**src/rtl/alu_arbiter_pkg.sv**
```systemverilog
// Shared definitions for the ALU arbiter: ALU opcodes, FSM state encoding
// and the opcode legality check used before an operation is issued.
package alu_arbiter_pkg;

    localparam logic [3:0] ALU_AND  = 4'b0000;
    localparam logic [3:0] ALU_OR   = 4'b0001;
    localparam logic [3:0] ALU_ADD  = 4'b0010;
    localparam logic [3:0] ALU_SLL  = 4'b0011;
    localparam logic [3:0] ALU_SUB  = 4'b0110;
    localparam logic [3:0] ALU_SLT  = 4'b0111;
    localparam logic [3:0] ALU_SRL  = 4'b1000;
    localparam logic [3:0] ALU_SRA  = 4'b1001;
    localparam logic [3:0] ALU_NOR  = 4'b1010;
    localparam logic [3:0] ALU_SLTU = 4'b1011;
    localparam logic [3:0] ALU_XOR  = 4'b1100;

    typedef enum logic [1:0] {
        ST_IDLE = 2'd0,
        ST_EXEC = 2'd1,
        ST_RESP = 2'd2
    } arb_state_e;

    // Codes outside the ALU's decoded set must never reach the ALU.
    function automatic logic alu_op_legal(input logic [3:0] ctrl);
        case (ctrl)
            ALU_AND, ALU_OR, ALU_ADD, ALU_SLL, ALU_SUB, ALU_SLT,
            ALU_SRL, ALU_SRA, ALU_NOR, ALU_SLTU, ALU_XOR: return 1'b1;
            default:                                      return 1'b0;
        endcase
    endfunction

endpackage

```
**src/rtl/alu_arbiter_rr_arbiter.sv**
```systemverilog
// Combinational round-robin picker: first asserted request at or after ptr,
// wrapping, returned both one-hot and as an index.
module rr_arbiter #(
    parameter int NUM_REQ = 2,
    parameter int IDX_W   = (NUM_REQ > 1) ? $clog2(NUM_REQ) : 1
) (
    input  logic [NUM_REQ-1:0] req,
    input  logic [IDX_W-1:0]   ptr,
    output logic [NUM_REQ-1:0] grant,
    output logic [IDX_W-1:0]   grant_idx,
    output logic               grant_any
);

    logic [IDX_W-1:0] cand_s;

    // Scan requesters starting at ptr and keep the first one found.
    always_comb begin
        grant     = {NUM_REQ{1'b0}};
        grant_idx = {IDX_W{1'b0}};
        grant_any = 1'b0;
        cand_s    = {IDX_W{1'b0}};
        for (int i = 0; i < NUM_REQ; i++) begin
            cand_s = IDX_W'((int'(ptr) + i) % NUM_REQ);
            if (!grant_any && req[cand_s]) begin
                grant_any     = 1'b1;
                grant[cand_s] = 1'b1;
                grant_idx     = cand_s;
            end else begin
                grant_any = grant_any;
            end
        end
    end

endmodule

```
**src/rtl/alu_arbiter.sv**
```systemverilog
// Shares one combinational ALU between NUM_REQ requesters. One operation at
// a time: accept (IDLE) -> drive ALU (EXEC) -> hold response (RESP).
module alu_arbiter
    import alu_arbiter_pkg::*;
#(
    parameter int NUM_REQ = 2,
    parameter int DATA_W  = 32
) (
    input  logic                      clk,
    input  logic                      rst,
    input  logic [NUM_REQ-1:0]        req_valid,
    output logic [NUM_REQ-1:0]        req_ready,
    input  logic [4*NUM_REQ-1:0]      req_ctrl,
    input  logic [DATA_W*NUM_REQ-1:0] req_src1,
    input  logic [DATA_W*NUM_REQ-1:0] req_src2,
    input  logic [5*NUM_REQ-1:0]      req_shamt,
    output logic [NUM_REQ-1:0]        rsp_valid,
    input  logic [NUM_REQ-1:0]        rsp_ready,
    output logic [DATA_W-1:0]         rsp_result,
    output logic                      rsp_zero,
    output logic                      rsp_cout,
    output logic                      rsp_overflow,
    output logic                      rsp_err,
    output logic [3:0]                alu_ctrl,
    output logic [DATA_W-1:0]         alu_src1,
    output logic [DATA_W-1:0]         alu_src2,
    output logic [4:0]                alu_shamt,
    input  logic [DATA_W-1:0]         alu_result,
    input  logic                      alu_zero,
    input  logic                      alu_cout,
    input  logic                      alu_overflow
);

    localparam int IDX_W = (NUM_REQ > 1) ? $clog2(NUM_REQ) : 1;

    arb_state_e             state_q, state_d;
    logic [IDX_W-1:0]       rr_ptr_q, rr_ptr_d;
    logic [IDX_W-1:0]       grant_idx_q, grant_idx_d;
    logic [3:0]             ctrl_q, ctrl_d;
    logic [DATA_W-1:0]      src1_q, src1_d;
    logic [DATA_W-1:0]      src2_q, src2_d;
    logic [4:0]             shamt_q, shamt_d;
    logic                   illegal_q, illegal_d;
    logic [NUM_REQ-1:0]     rsp_valid_q, rsp_valid_d;
    logic [DATA_W-1:0]      rsp_result_q, rsp_result_d;
    logic                   rsp_zero_q, rsp_zero_d;
    logic                   rsp_cout_q, rsp_cout_d;
    logic                   rsp_ovf_q, rsp_ovf_d;
    logic                   rsp_err_q, rsp_err_d;

    logic [NUM_REQ-1:0]     arb_grant_s;
    logic [IDX_W-1:0]       arb_idx_s;
    logic                   arb_any_s;
    logic [31:0]            sel_base_s;
    logic [3:0]             sel_ctrl_s;

    rr_arbiter #(
        .NUM_REQ (NUM_REQ),
        .IDX_W   (IDX_W)
    ) u_rr (
        .req       (req_valid),
        .ptr       (rr_ptr_q),
        .grant     (arb_grant_s),
        .grant_idx (arb_idx_s),
        .grant_any (arb_any_s)
    );

    // Next-state, operand latch and response capture for the issue FSM.
    always_comb begin
        state_d      = state_q;
        rr_ptr_d     = rr_ptr_q;
        grant_idx_d  = grant_idx_q;
        ctrl_d       = ctrl_q;
        src1_d       = src1_q;
        src2_d       = src2_q;
        shamt_d      = shamt_q;
        illegal_d    = illegal_q;
        rsp_valid_d  = rsp_valid_q;
        rsp_result_d = rsp_result_q;
        rsp_zero_d   = rsp_zero_q;
        rsp_cout_d   = rsp_cout_q;
        rsp_ovf_d    = rsp_ovf_q;
        rsp_err_d    = rsp_err_q;
        req_ready    = {NUM_REQ{1'b0}};
        sel_base_s   = 32'(arb_idx_s);
        sel_ctrl_s   = req_ctrl[sel_base_s*32'd4 +: 4];
        case (state_q)
            ST_IDLE: begin
                if (arb_any_s) begin
                    req_ready   = arb_grant_s;
                    grant_idx_d = arb_idx_s;
                    // Illegal codes are parked as AND so the ALU never sees them.
                    illegal_d   = !alu_op_legal(sel_ctrl_s);
                    ctrl_d      = alu_op_legal(sel_ctrl_s) ? sel_ctrl_s : ALU_AND;
                    src1_d      = req_src1[sel_base_s*DATA_W +: DATA_W];
                    src2_d      = req_src2[sel_base_s*DATA_W +: DATA_W];
                    shamt_d     = req_shamt[sel_base_s*32'd5 +: 5];
                    state_d     = ST_EXEC;
                end else begin
                    state_d = ST_IDLE;
                end
            end
            ST_EXEC: begin
                if (illegal_q) begin
                    rsp_result_d = {DATA_W{1'b0}};
                    rsp_zero_d   = 1'b0;
                    rsp_cout_d   = 1'b0;
                    rsp_ovf_d    = 1'b0;
                    rsp_err_d    = 1'b1;
                end else begin
                    rsp_result_d = alu_result;
                    rsp_zero_d   = alu_zero;
                    rsp_cout_d   = alu_cout;
                    rsp_ovf_d    = alu_overflow;
                    rsp_err_d    = 1'b0;
                end
                rsp_valid_d              = {NUM_REQ{1'b0}};
                rsp_valid_d[grant_idx_q] = 1'b1;
                state_d                  = ST_RESP;
            end
            ST_RESP: begin
                if (rsp_ready[grant_idx_q]) begin
                    rsp_valid_d = {NUM_REQ{1'b0}};
                    rr_ptr_d    = (grant_idx_q == IDX_W'(NUM_REQ - 1)) ?
                                  {IDX_W{1'b0}} : grant_idx_q + IDX_W'(1);
                    state_d     = ST_IDLE;
                end else begin
                    state_d = ST_RESP;
                end
            end
            default: begin
                rsp_valid_d = {NUM_REQ{1'b0}};
                state_d     = ST_IDLE;
            end
        endcase
    end

    // State and datapath registers; reset wins over any in-flight operation.
    always_ff @(posedge clk) begin
        if (rst) begin
            state_q      <= ST_IDLE;
            rr_ptr_q     <= {IDX_W{1'b0}};
            grant_idx_q  <= {IDX_W{1'b0}};
            ctrl_q       <= 4'b0000;
            src1_q       <= {DATA_W{1'b0}};
            src2_q       <= {DATA_W{1'b0}};
            shamt_q      <= 5'd0;
            illegal_q    <= 1'b0;
            rsp_valid_q  <= {NUM_REQ{1'b0}};
            rsp_result_q <= {DATA_W{1'b0}};
            rsp_zero_q   <= 1'b0;
            rsp_cout_q   <= 1'b0;
            rsp_ovf_q    <= 1'b0;
            rsp_err_q    <= 1'b0;
        end else begin
            state_q      <= state_d;
            rr_ptr_q     <= rr_ptr_d;
            grant_idx_q  <= grant_idx_d;
            ctrl_q       <= ctrl_d;
            src1_q       <= src1_d;
            src2_q       <= src2_d;
            shamt_q      <= shamt_d;
            illegal_q    <= illegal_d;
            rsp_valid_q  <= rsp_valid_d;
            rsp_result_q <= rsp_result_d;
            rsp_zero_q   <= rsp_zero_d;
            rsp_cout_q   <= rsp_cout_d;
            rsp_ovf_q    <= rsp_ovf_d;
            rsp_err_q    <= rsp_err_d;
        end
    end

    assign alu_ctrl     = ctrl_q;
    assign alu_src1     = src1_q;
    assign alu_src2     = src2_q;
    assign alu_shamt    = shamt_q;
    assign rsp_valid    = rsp_valid_q;
    assign rsp_result   = rsp_result_q;
    assign rsp_zero     = rsp_zero_q;
    assign rsp_cout     = rsp_cout_q;
    assign rsp_overflow = rsp_ovf_q;
    assign rsp_err      = rsp_err_q;

endmodule

```
**config.mk**
```make
export PLATFORM = asap7
export DESIGN_NAME = alu_arbiter
export DESIGN_NICKNAME = d
export VERILOG_FILES = /design/src/rtl/alu_arbiter_pkg.sv /design/src/rtl/alu_arbiter_rr_arbiter.sv /design/src/rtl/alu_arbiter.sv
export SDC_FILE = /design/constraint.sdc
export NUM_CORES = 1
export LEC_CHECK = 0
export ABC_CLOCK_PERIOD_IN_PS = 280
export BUFFER_PORTS_ARGS = -buffer_cell BUFx2_ASAP7_75t_R
export CELL_PAD_IN_SITES_DETAIL_PLACEMENT = 0
export CELL_PAD_IN_SITES_GLOBAL_PLACEMENT = 1
export CORE_MARGIN = 1
export CORE_UTILIZATION = 36
export CORNER = TC
export DETAILED_ROUTE_END_ITERATION = 7
export PLACE_DENSITY_LB_ADDON = 0.05
export SYNTH_ARGS = -nofsm -noshare
export SYNTH_HDL_FRONTEND = slang
export SYNTH_HIERARCHICAL = 1
export SYNTH_MINIMUM_KEEP_SIZE = 0
export SYNTH_SLANG_ARGS = --single-unit
export TNS_END_PERCENT = 30
```
**constraint.sdc**
```tcl
# times in ps, capacitances in fF
create_clock -name clk -period 280 [get_ports clk]
set_input_delay 56 -clock clk [delete_from_list [all_inputs] [get_ports clk]]
set_output_delay 56 -clock clk [all_outputs]
set_load 5 [all_outputs]
```
==> impl_metrics.py, run 1 <==
metrics = {
    "outcome": {
        "outcome": "complete, but fails checks",
        "violations": "negative setup slack",
    },
    "drt": {
        "ant_nets": 0,
        "wl_per_cell_um": 1.92,
        "drc_errors": 0,
        "dr.pass1.iters": 4,
        "vias": 7077,
        "drt_wl_total_mm": 2.21,
        "avgViaCountPerCell": 6.17,
        "drtIter0Drc": 88,
    },
    "logic_synthesis": {
        "syn_nets": 923,
        "synth_flop_cell": "DFFHQNx1",
        "synth_common_cells": "INVx1, DFFHQNx1, AND2x2, OA211x2, AO21x1",
        "async_reset_ff_frac": 0,
        "synth-seq-cells": 116,
        "synthTopCellsByArea": "DFFHQNx1, OA211x2, AND2x2, AO21x1, NAND2x1",
        "netlist.top_cell.by_area": "DFFHQNx1",
        "yosys_warnings": 33,
        "synth_area_um2": 85.9,
        "synth.most_common_cell": "INVx1",
        "post_synth_num_cell_types": 25,
        "synthCells": 736,
        "syn_avg_cell_area_um2": 0.117,
        "ys_seq_area_frac": 0.394,
        "synth.top_cell.area_share": 0.394,
    },
    "final_layout": {
        "drive_above_1_share": 0.544,
        "fin_area_um2": 117,
        "synthToLayoutAreaGrowth_pct": 36.6,
        "n_antenna_cell": 0,
        "stdcell_count": 1147,
        "finalNetCount": 1209,
    },
    "die": {
        "initial_utilization": 0.369,
        "die_w_um": 17.5,
        "dieArea_um2": 305,
        "rows": 56,
        "fp.dieH_um": 17.5,
        "ioPinCount": 300,
        "coreArea_um2": 233,
    },
    "global_routing": {
        "grt_pass1_wl_mm": 3.41,
        "track_usage": 0.0880,
        "grt_max_degree": 76,
        "gr-total-overflow": 0,
        "first_global_vias": 6909,
    },
    "worst_setup_path": {
        "path_class": "reg2out",
        "r2r_start": "rr_ptr_q",
        "crit_arrival_ps": 239,
        "critPathMaxFanout": 2,
        "crit_required_ps": 224,
        "reg2reg_depth": 8,
        "crit_path_end_kind": "output port",
        "rr_endpoint": "alu_ctrl[0]",
        "r2r_slack_ps": 12,
        "worstSetupStartpointType": "flop",
    },
    "place": {
        "port_buffers": 299,
        "hpwl_mm": 1.62,
        "place_inst": 1107,
        "place_ws_ps": 13.8,
        "dpl-instance-area_um2": 109,
        "gp_congestion": 0.549,
    },
    "clocking": {
        "cts_buffers": 17,
        "clk_path_buf_depth": 2,
        "ctsRootBufferMaster": "BUFx4",
        "clk_latency_ps": 82,
        "clkSlewWorstSetupHoldPaths_ps": 16,
        "htreeDepth": 4,
        "cts.sinks": 116,
        "cts_tree": "done",
    },
    "power_and_ir_drop": {
        "powerDensity_mw_per_mm2": 15400,
        "fin_total_pwr_mw": 1.81,
        "ir_worst_vdd_mv": 4.62,
        "total_leakage_power_nw": 110,
    },
    "sta": {
        "fmax_mhz": 3390,
        "worst_pin_slew_ps": 115,
        "clock_skew_ps": 4.43,
        "final.min_clock_period_ps": 295,
        "setup_viol": 2,
        "final-max-slew-violation-count": 0,
        "hold_viol": 0,
        "rsz0062_at_grt": "true",
        "whs_ps": 9.98,
        "worst_slack_ps": -15.1,
        "post-route-period-util": 1.05,
        "slew_headroom": 0.640,
    },
    "min_path": {
        "hold_path.class": "in2reg",
        "hold_start": "alu_result[24]",
        "hold-path-endpoint": "rsp_result[24]",
        "min_path_cells": 3,
    },
    "job": {
        "drv_cap": 0,
    },
}
sequential cells by signal, summed over array words and instances, names as in the netlist, 2 cells and up:
signal	flops
alu_shamt	5
alu_ctrl	4
alu_src2	32
state_q	2
rsp_result	32
alu_src1	32
rsp_valid	2
area by class of cell:
cell class | count | area, um^2
fillers | 1384 | 115
multi-input cells | 441 | 42.3
flip-flops and latches | 116 | 33.8
repair buffers | 326 | 25.4
clock buffers | 26 | 6.43
inverters | 120 | 5.32
well taps | 112 | 3.27
clock inverters | 6 | 0.846
timing repair:
| item | 4_1_cts | 5_1_grt |
|---|---|---|
| hold buffers | 1 | 0 |
| endpoints found under the setup margin | 2 | 57 |
| resized for setup | 12 | 4 |
| pin swaps | 1 | 3 |
| hold endpoints to repair | 3 | 0 |
| cloned | 1 | 0 |
| setup buffers | 7 | 0 |
worst max-delay path by stage:
| stage | from | to | slack [ps] | cells past startpoint |
|---|---|---|---|---|
| final | rr_ptr_q | req_ready[1] | -15 | 5 |
| after global routing | rr_ptr_q | req_ready[1] | -26 | 5 |
| after CTS | rr_ptr_q | req_ready[1] | -17 | 5 |
| after detailed placement | req_valid[0] | alu_ctrl[3] | 14 | 8 |
| after global placement | req_valid[0] | alu_ctrl[3] | 15 | 8 |
| after floorplan | rr_ptr_q | alu_src1[20] | 33 | 7 |
kinds of logic after synthesis:
family,count (synthesis),share of synthesized area
DFF,116,0.394
and+or+nand+nor,240,0.250
buffers and inverters,179,0.116
AOI/OAI and AO/OA,201,0.241
worst max-delay path: stages, from the launching register on:
cell and delay (ps):
DFFHQNx1 56, INVx1 14, OA21x2 30, BUFx12f 19, AND2x4 18, BUFx6f 18
cell usage in the layout (no fill, tap or decap), drive strengths merged, types with 39 or more instances in the layout:
cell / instances
OA211: 75
NOR2: 39
INV: 125
OA21: 44
NAND2: 71
AND2: 79
BUF: 352
AND3: 40
AO21: 74
DFFHQN: 116
power by group:
group	internal (mW)	total, mW	switching, mW	leakage (nW)
Clock	0.504	0.744	0.240	10.7
Sequential	0.570	0.605	0.0351	26.1
Combinational	0.216	0.464	0.248	73.4
Total	1.29	1.81	0.523	110
per-stage QoR:
| step | utilization | TNS (ps) |
|---|---|---|
| after global placement | 0.467 | 0 |
| after global routing | 0.505 | -36.8 |
| after CTS | 0.504 | -19.2 |
| final | 0.505 | -15.8 |
| after floorplan | - | 0 |
| after detailed placement | 0.467 | 0 |
layer usage:
layer	share of wire	wire, um	vias to the layer above	GRT usage
M3	0.43	941	427	0.155
M7	0	0	-	0
M2	0.36	801	3515	0.183
M4	0.13	287	192	0.0569
M1	-	-	2941	-
M6	0	0	0	0
M5	0.080	176	2	0.0432
Note: power is estimated with default switching activity, not from simulation.
==> run 2: changes to the inputs <==
--- a/config.mk
+++ b/config.mk
@@ -5,6 +5,7 @@
 export SDC_FILE = /design/constraint.sdc
 export NUM_CORES = 1
 export LEC_CHECK = 0
+export ABC_AREA = 1
 export ABC_CLOCK_PERIOD_IN_PS = 280
 export BUFFER_PORTS_ARGS = -buffer_cell BUFx2_ASAP7_75t_R
 export CELL_PAD_IN_SITES_DETAIL_PLACEMENT = 0
@@ -14,6 +15,7 @@
 export CORNER = TC
 export DETAILED_ROUTE_END_ITERATION = 7
 export PLACE_DENSITY_LB_ADDON = 0.05
+export SKIP_CTS_REPAIR_TIMING = 1
 export SYNTH_ARGS = -nofsm -noshare
 export SYNTH_HDL_FRONTEND = slang
 export SYNTH_HIERARCHICAL = 1
==> run 2 against run 1 <==
The run still ends with negative setup slack unresolved. Count of clock-buffer cells in the layout decreased by 1. Clock skew fell by 0.095 ps. Synthesized area decreased by 2.9%. Synthesized cell count shrank 4.2%. Via count fell by 2.6%. Worst hold slack lost 1.5 ps. Sequential power shrank 2%. Largest power group unchanged.
==> impl_metrics.py, run 2 <==
metrics = {
    "logic_synthesis": {
        "ys_seq_area_frac": 0.405,
        "synth-seq-cells": 116,
        "synthTopCellsByArea": "DFFHQNx1, OA21x2, AND2x2, AO21x1, INVx1",
        "netlist.top_cell.by_area": "DFFHQNx1",
        "yosys_warnings": 33,
        "synth.most_common_cell": "OA21x2",
        "synthCells": 705,
        "synth.top_cell.area_share": 0.405,
        "syn_nets": 892,
        "synth_flop_cell": "DFFHQNx1",
        "synth_common_cells": "OA21x2, INVx1, DFFHQNx1, AND2x2, AO21x1",
        "synth_area_um2": 83.5,
        "post_synth_num_cell_types": 21,
        "async_reset_ff_frac": 0,
        "syn_avg_cell_area_um2": 0.118,
    },
    "place": {
        "place_inst": 1093,
        "gp_congestion": 0.549,
        "dpl-instance-area_um2": 108,
        "hpwl_mm": 1.69,
        "port_buffers": 299,
    },
    "die": {
        "fp.dieH_um": 17.2,
        "initial_utilization": 0.364,
        "dieArea_um2": 297,
        "coreArea_um2": 229,
        "die_w_um": 17.2,
        "ioPinCount": 300,
        "rows": 56,
    },
    "worst_setup_path": {
        "reg2reg_depth": 12,
        "cp_slowest_cell": "DFFHQNx1",
        "crit_path_max_incr_delay_ps": 54,
        "r2r_slack_ps": -10,
        "rr_endpoint": "alu_ctrl[2]",
        "cp_cell_sequence": "INVx1 -> BUFx3 -> BUFx3 -> AOI21x1 -> AND3x1 -> BUFx3",
        "crit_top_cell": "BUFx3",
        "worstSetupStartpointType": "flop",
        "crit_required_ps": 224,
        "path_class": "reg2out",
        "crit_arrival_ps": 253,
        "r2r_start": "rr_ptr_q",
        "critPathMaxFanout": 2,
        "crit_path_end_kind": "output port",
    },
    "power_and_ir_drop": {
        "ir_worst_vdd_mv": 5.34,
        "powerDensity_mw_per_mm2": 15400,
        "fin_total_pwr_mw": 1.77,
        "total_leakage_power_nw": 109,
    },
    "min_path": {
        "hold_start": "alu_result[5]",
        "hold-path-endpoint": "rsp_result[5]",
        "min_path_cells": 3,
        "hold_path.class": "in2reg",
    },
    "drt": {
        "ant_nets": 0,
        "drtIter0Drc": 89,
        "dr.pass1.iters": 3,
        "drc_errors": 0,
        "drt_wl_total_mm": 2.18,
        "vias": 6892,
        "wl_per_cell_um": 1.93,
        "avgViaCountPerCell": 6.11,
    },
    "global_routing": {
        "track_usage": 0.0891,
        "grt_pass1_wl_mm": 3.39,
        "gr-total-overflow": 0,
        "first_global_vias": 6929,
        "grt_max_degree": 50,
    },
    "final_layout": {
        "stdcell_count": 1128,
        "mostFrequentLayoutCells": "BUFx2, OA21x2, INVx1",
        "n_antenna_cell": 0,
        "synthToLayoutAreaGrowth_pct": 37.8,
        "final_common_cell": "BUFx2",
        "finalNetCount": 1190,
        "drive_above_1_share": 0.617,
        "fillers": 1256,
        "fin_area_um2": 115,
    },
    "sta": {
        "fmax_mhz": 3230,
        "hold_viol": 0,
        "clock_skew_ps": 4.34,
        "rsz0062_at_grt": "true",
        "worst_slack_ps": -29.4,
        "whs_ps": 8.53,
        "post-route-period-util": 1.10,
        "slew_headroom": 0.686,
        "finalSetupTns_ps": -121,
        "final.min_clock_period_ps": 309,
        "final-max-slew-violation-count": 0,
        "worst_pin_slew_ps": 101,
        "setup_viol": 25,
    },
    "clocking": {
        "ctsRootBufferMaster": "BUFx4",
        "cts.sinks": 116,
        "clk_latency_ps": 82,
        "clkSlewWorstSetupHoldPaths_ps": 15,
        "clk_path_buf_depth": 2,
        "cts_buffers": 17,
        "htreeDepth": 4,
        "cts_tree": "done",
    },
    "job": {
        "drv_cap": 0,
    },
    "outcome": {
        "outcome": "complete, but fails checks",
        "violations": "negative setup slack",
    },
}
-- run 2: per-stage QoR --
step	worst slack [ps]	utilization
final	-29.4	0.501
after global routing	-42.0	0.501
after CTS	-45.9	0.499
after detailed placement	4.18	0.470
after global placement	7.71	0.470
after floorplan	16.6	-
-- run 2: layer usage --
layer | routed length [um] | up-vias | track usage | part of all wire
M1 | - | 2868 | - | -
M2 | 807 | 3403 | 0.182 | 0.37
M3 | 939 | 447 | 0.159 | 0.43
M4 | 268 | 172 | 0.0569 | 0.12
M5 | 167 | 2 | 0.0456 | 0.077
M6 | 0 | 0 | 0 | 0
M7 | 0 | - | 0 | 0
-- run 2: cells by family (layout without fill, tap and decap cells) --
family / after synthesis / count (layout) / share of synthesized area
and+or+nand+nor: 115 / 115 / 0.122
buffers and inverters: 186 / 497 / 0.123
AOI/OAI and AO/OA: 288 / 288 / 0.349
DFF: 116 / 116 / 0.405
-- run 2: worst max-delay path by stage --
stage | depth (start not counted) | startpoint | to | slack, ps
floorplan | 9 | rr_ptr_q | alu_src1[0] | 17
global placement | 11 | req_valid[1] | alu_ctrl[2] | 8
detailed placement | 11 | req_valid[1] | alu_ctrl[2] | 4
CTS | 6 | rr_ptr_q | req_ready[1] | -46
global route | 6 | rr_ptr_q | req_ready[1] | -42
finish | 6 | rr_ptr_q | req_ready[0] | -29
-- run 2: report_power, final --
part | total (mW) | switching [mW] | leakage (nW) | internal [mW]
clock network | 0.693 | 0.235 | 9.89 | 0.458
registers | 0.591 | 0.0165 | 26.2 | 0.574
logic | 0.489 | 0.262 | 72.7 | 0.227
total | 1.77 | 0.513 | 109 | 1.26
-- run 2: critical path, delay by kind of cell (launching register included) --
kind            cells  cell delay, ps
compound gates      1              11
buf+inv             4              76
flops               1              54
simple gates        1              29
-- run 2: area by class of cell --
type                            instances  area, um^2  area share
Timing Repair Buffer                  332        25.8       0.224
Tap cell                              112        3.27      0.0284
Multi-Input combinational cell        403        39.4       0.342
Clock inverter                          7       0.948     0.00824
Inverter                              133        5.96      0.0518
Clock buffer                           25        5.85      0.0508
Sequential cell                       116        33.8       0.294
==> run 3: changes to the inputs <==
--- a/config.mk
+++ b/config.mk
@@ -10,11 +10,12 @@
 export BUFFER_PORTS_ARGS = -buffer_cell BUFx2_ASAP7_75t_R
 export CELL_PAD_IN_SITES_DETAIL_PLACEMENT = 0
 export CELL_PAD_IN_SITES_GLOBAL_PLACEMENT = 1
+export CORE_ASPECT_RATIO = 2
 export CORE_MARGIN = 1
 export CORE_UTILIZATION = 36
 export CORNER = TC
 export DETAILED_ROUTE_END_ITERATION = 7
-export PLACE_DENSITY_LB_ADDON = 0.05
+export PLACE_DENSITY_LB_ADDON = 0.2
 export SKIP_CTS_REPAIR_TIMING = 1
 export SYNTH_ARGS = -nofsm -noshare
 export SYNTH_HDL_FRONTEND = slang
==> run 3 against run 2 <==
Non-clock buffer count shrank 4. The flow still finishes with violations (negative setup slack). Die area grew 1.2%. Worst setup slack gained 2.6 ps. Utilization grew 0.98 points. First-iteration DRC count shrank 7.9%. Critical path type unchanged. Clock skew grew 1.3 ps. Worst hold slack lost 5.5 ps. Design area grew 1.3%. Clock power grew 7.1%. Sequential cell count is the same.
==> impl_metrics.py, run 3 (same netlist as run 2, synthesis figures left out) <==
metrics = {
    "final_layout": {
        "n_antenna_cell": 0,
        "drive_above_1_share": 0.616,
        "utilization": 0.511,
        "final_common_cell": "BUFx2",
        "finalNetCount": 1186,
        "fin_area_um2": 117,
        "synthToLayoutAreaGrowth_pct": 39.6,
        "fillers": 1290,
        "mostFrequentLayoutCells": "BUFx2, OA21x2, INVx1",
    },
    "sta": {
        "finalSetupTns_ps": -575,
        "post-route-period-util": 1.10,
        "final.min_clock_period_ps": 307,
        "worst_pin_slew_ps": 125,
        "clock_skew_ps": 5.68,
        "hold_viol": 0,
        "final-max-slew-violation-count": 0,
        "setup_viol": 73,
        "fmax_mhz": 3260,
        "slew_headroom": 0.611,
        "whs_ps": 3.02,
        "worst_slack_ps": -26.8,
        "rsz0062_at_grt": "true",
    },
    "power_and_ir_drop": {
        "switching_power_mw": 0.519,
        "p_int_mw": 1.31,
        "combPwrFrac": 0.269,
        "p_seq_frac": 0.325,
        "ir_worst_vdd_mv": 9.79,
        "clkPwrFrac": 0.406,
        "swShare": 0.284,
        "fin_total_pwr_mw": 1.83,
        "total_leakage_power_nw": 110,
        "powerDensity_mw_per_mm2": 15700,
    },
    "die": {
        "initial_utilization": 0.366,
        "ioPinCount": 300,
        "dieArea_um2": 301,
        "rows": 79,
        "die_w_um": 12.8,
        "coreArea_um2": 228,
        "fp.dieH_um": 23.5,
    },
    "drt": {
        "drc_errors": 0,
        "wl_per_cell_um": 1.98,
        "dr.pass1.iters": 4,
        "avgViaCountPerCell": 5.80,
        "wl_m2_um": 782,
        "drt_wl_total_mm": 2.31,
        "vias": 6787,
        "drtIter0Drc": 82,
        "ant_nets": 0,
        "m3_length_mm": 1.02,
        "wl_m4_um": 285,
    },
    "clocking": {
        "cts_buffers": 17,
        "clkSlewWorstSetupHoldPaths_ps": 11,
        "htreeDepth": 4,
        "cts.sinks": 116,
        "clk_path_buf_depth": 2,
        "cts_tree": "done",
        "ctsRootBufferMaster": "BUFx8",
        "clk_latency_ps": 77,
    },
    "worst_setup_path": {
        "rr_endpoint": "alu_ctrl[0]",
        "critPathMaxFanout": 2,
        "worstSetupStartpoint": "rr_ptr_q",
        "r2r_start": "rr_ptr_q",
        "path_class": "reg2out",
        "crit_arrival_ps": 251,
        "worstSetupEndpoint": "req_ready[1]",
        "reg2reg_depth": 11,
        "crit_required_ps": 224,
        "crit_path_end_kind": "output port",
        "worstSetupStartpointType": "flop",
        "r2r_slack_ps": -11,
    },
    "place": {
        "gp_congestion": 0.544,
        "port_buffers": 299,
        "dpl-instance-area_um2": 109,
        "hpwl_mm": 1.78,
    },
    "outcome": {
        "violations": "negative setup slack",
        "outcome": "complete, but fails checks",
    },
    "global_routing": {
        "grt_max_degree": 75,
        "first_global_vias": 6589,
        "track_usage": 0.0932,
        "gr-total-overflow": 0,
        "grt_pass1_wl_mm": 3.46,
    },
    "min_path": {
        "hold_path.class": "in2reg",
    },
    "job": {
        "drv_cap": 0,
    },
}
-- run 3: cell types whose count changed in the layout (fill, tap and decap cells not counted), moves of 2 or more --
cell,previous run,this run
BUFx10,21,4
BUFx16f,0,16
BUFx24,5,2
BUFx4f,1,4
BUFx6f,9,7
INVx3,1,4
INVx6,3,0
-- run 3: cell type report --
class	instances	area (um^2)	share of cell area
Sequential cell	116	33.8	0.290
Clock inverter	5	0.394	0.00338
Inverter	133	5.93	0.0509
Timing Repair Buffer	328	25.6	0.220
Tap cell	158	4.61	0.0395
Multi-Input combinational cell	403	39.4	0.338
Clock buffer	27	6.74	0.0578
-- run 3: per-stage QoR --
| step | worst slack [ps] | instances |
|---|---|---|
| 5_1_grt | -38.5 | 1170 |
| 4_1_cts | -56.1 | 1164 |
| 6_report | -26.8 | 1170 |
| 3_5_place_dp | 8.00 | 1132 |
| 2_1_floorplan | 16.6 | 705 |
| 3_3_place_gp | 5.10 | 1132 |
-- run 3: worst min-delay path by stage --
| stage | startpoint | endpoint | slack (ps) | cells after the start |
|---|---|---|---|---|
| 2_1_floorplan | rr_ptr_q | rr_ptr_q | 51 | 1 |
| 3_5_place_dp | rr_ptr_q | rr_ptr_q | 53 | 1 |
| 4_1_cts | rst | rsp_valid[1] | -0.06 | 2 |
| 3_3_place_gp | rr_ptr_q | rr_ptr_q | 53 | 1 |
| 6_report | rst | rsp_valid[0] | 3 | 2 |
| 5_1_grt | rst | rsp_valid[0] | 0.8 | 2 |
-- run 3: power by group through the flow --
stage          Sequential (mW)  Combinational [mW]  Clock [mW]
2_1_floorplan            0.604               0.355           0
3_3_place_gp             0.605               0.491           0
3_5_place_dp             0.605               0.491           0
4_1_cts                  0.594               0.492       0.752
5_1_grt                  0.596               0.514       0.771
6_report                 0.593               0.490       0.742
-- run 3: metal layers --
metal / vias up / GRT usage / part of all wire
M7: - / 0 / 0
M6: 0 / 0 / 0
M5: 0 / 0.0641 / 0.099
M4: 155 / 0.0599 / 0.12
M3: 431 / 0.172 / 0.44
M2: 3341 / 0.168 / 0.34
M1: 2860 / - / -
-- run 3: critical path: stages (launching register included) --
cell and delay (ps):
DFFHQNx1 52, INVx1 16, INVx1 11, AOI21x1 19, BUFx6f 21, AND3x1 27, BUFx3 26
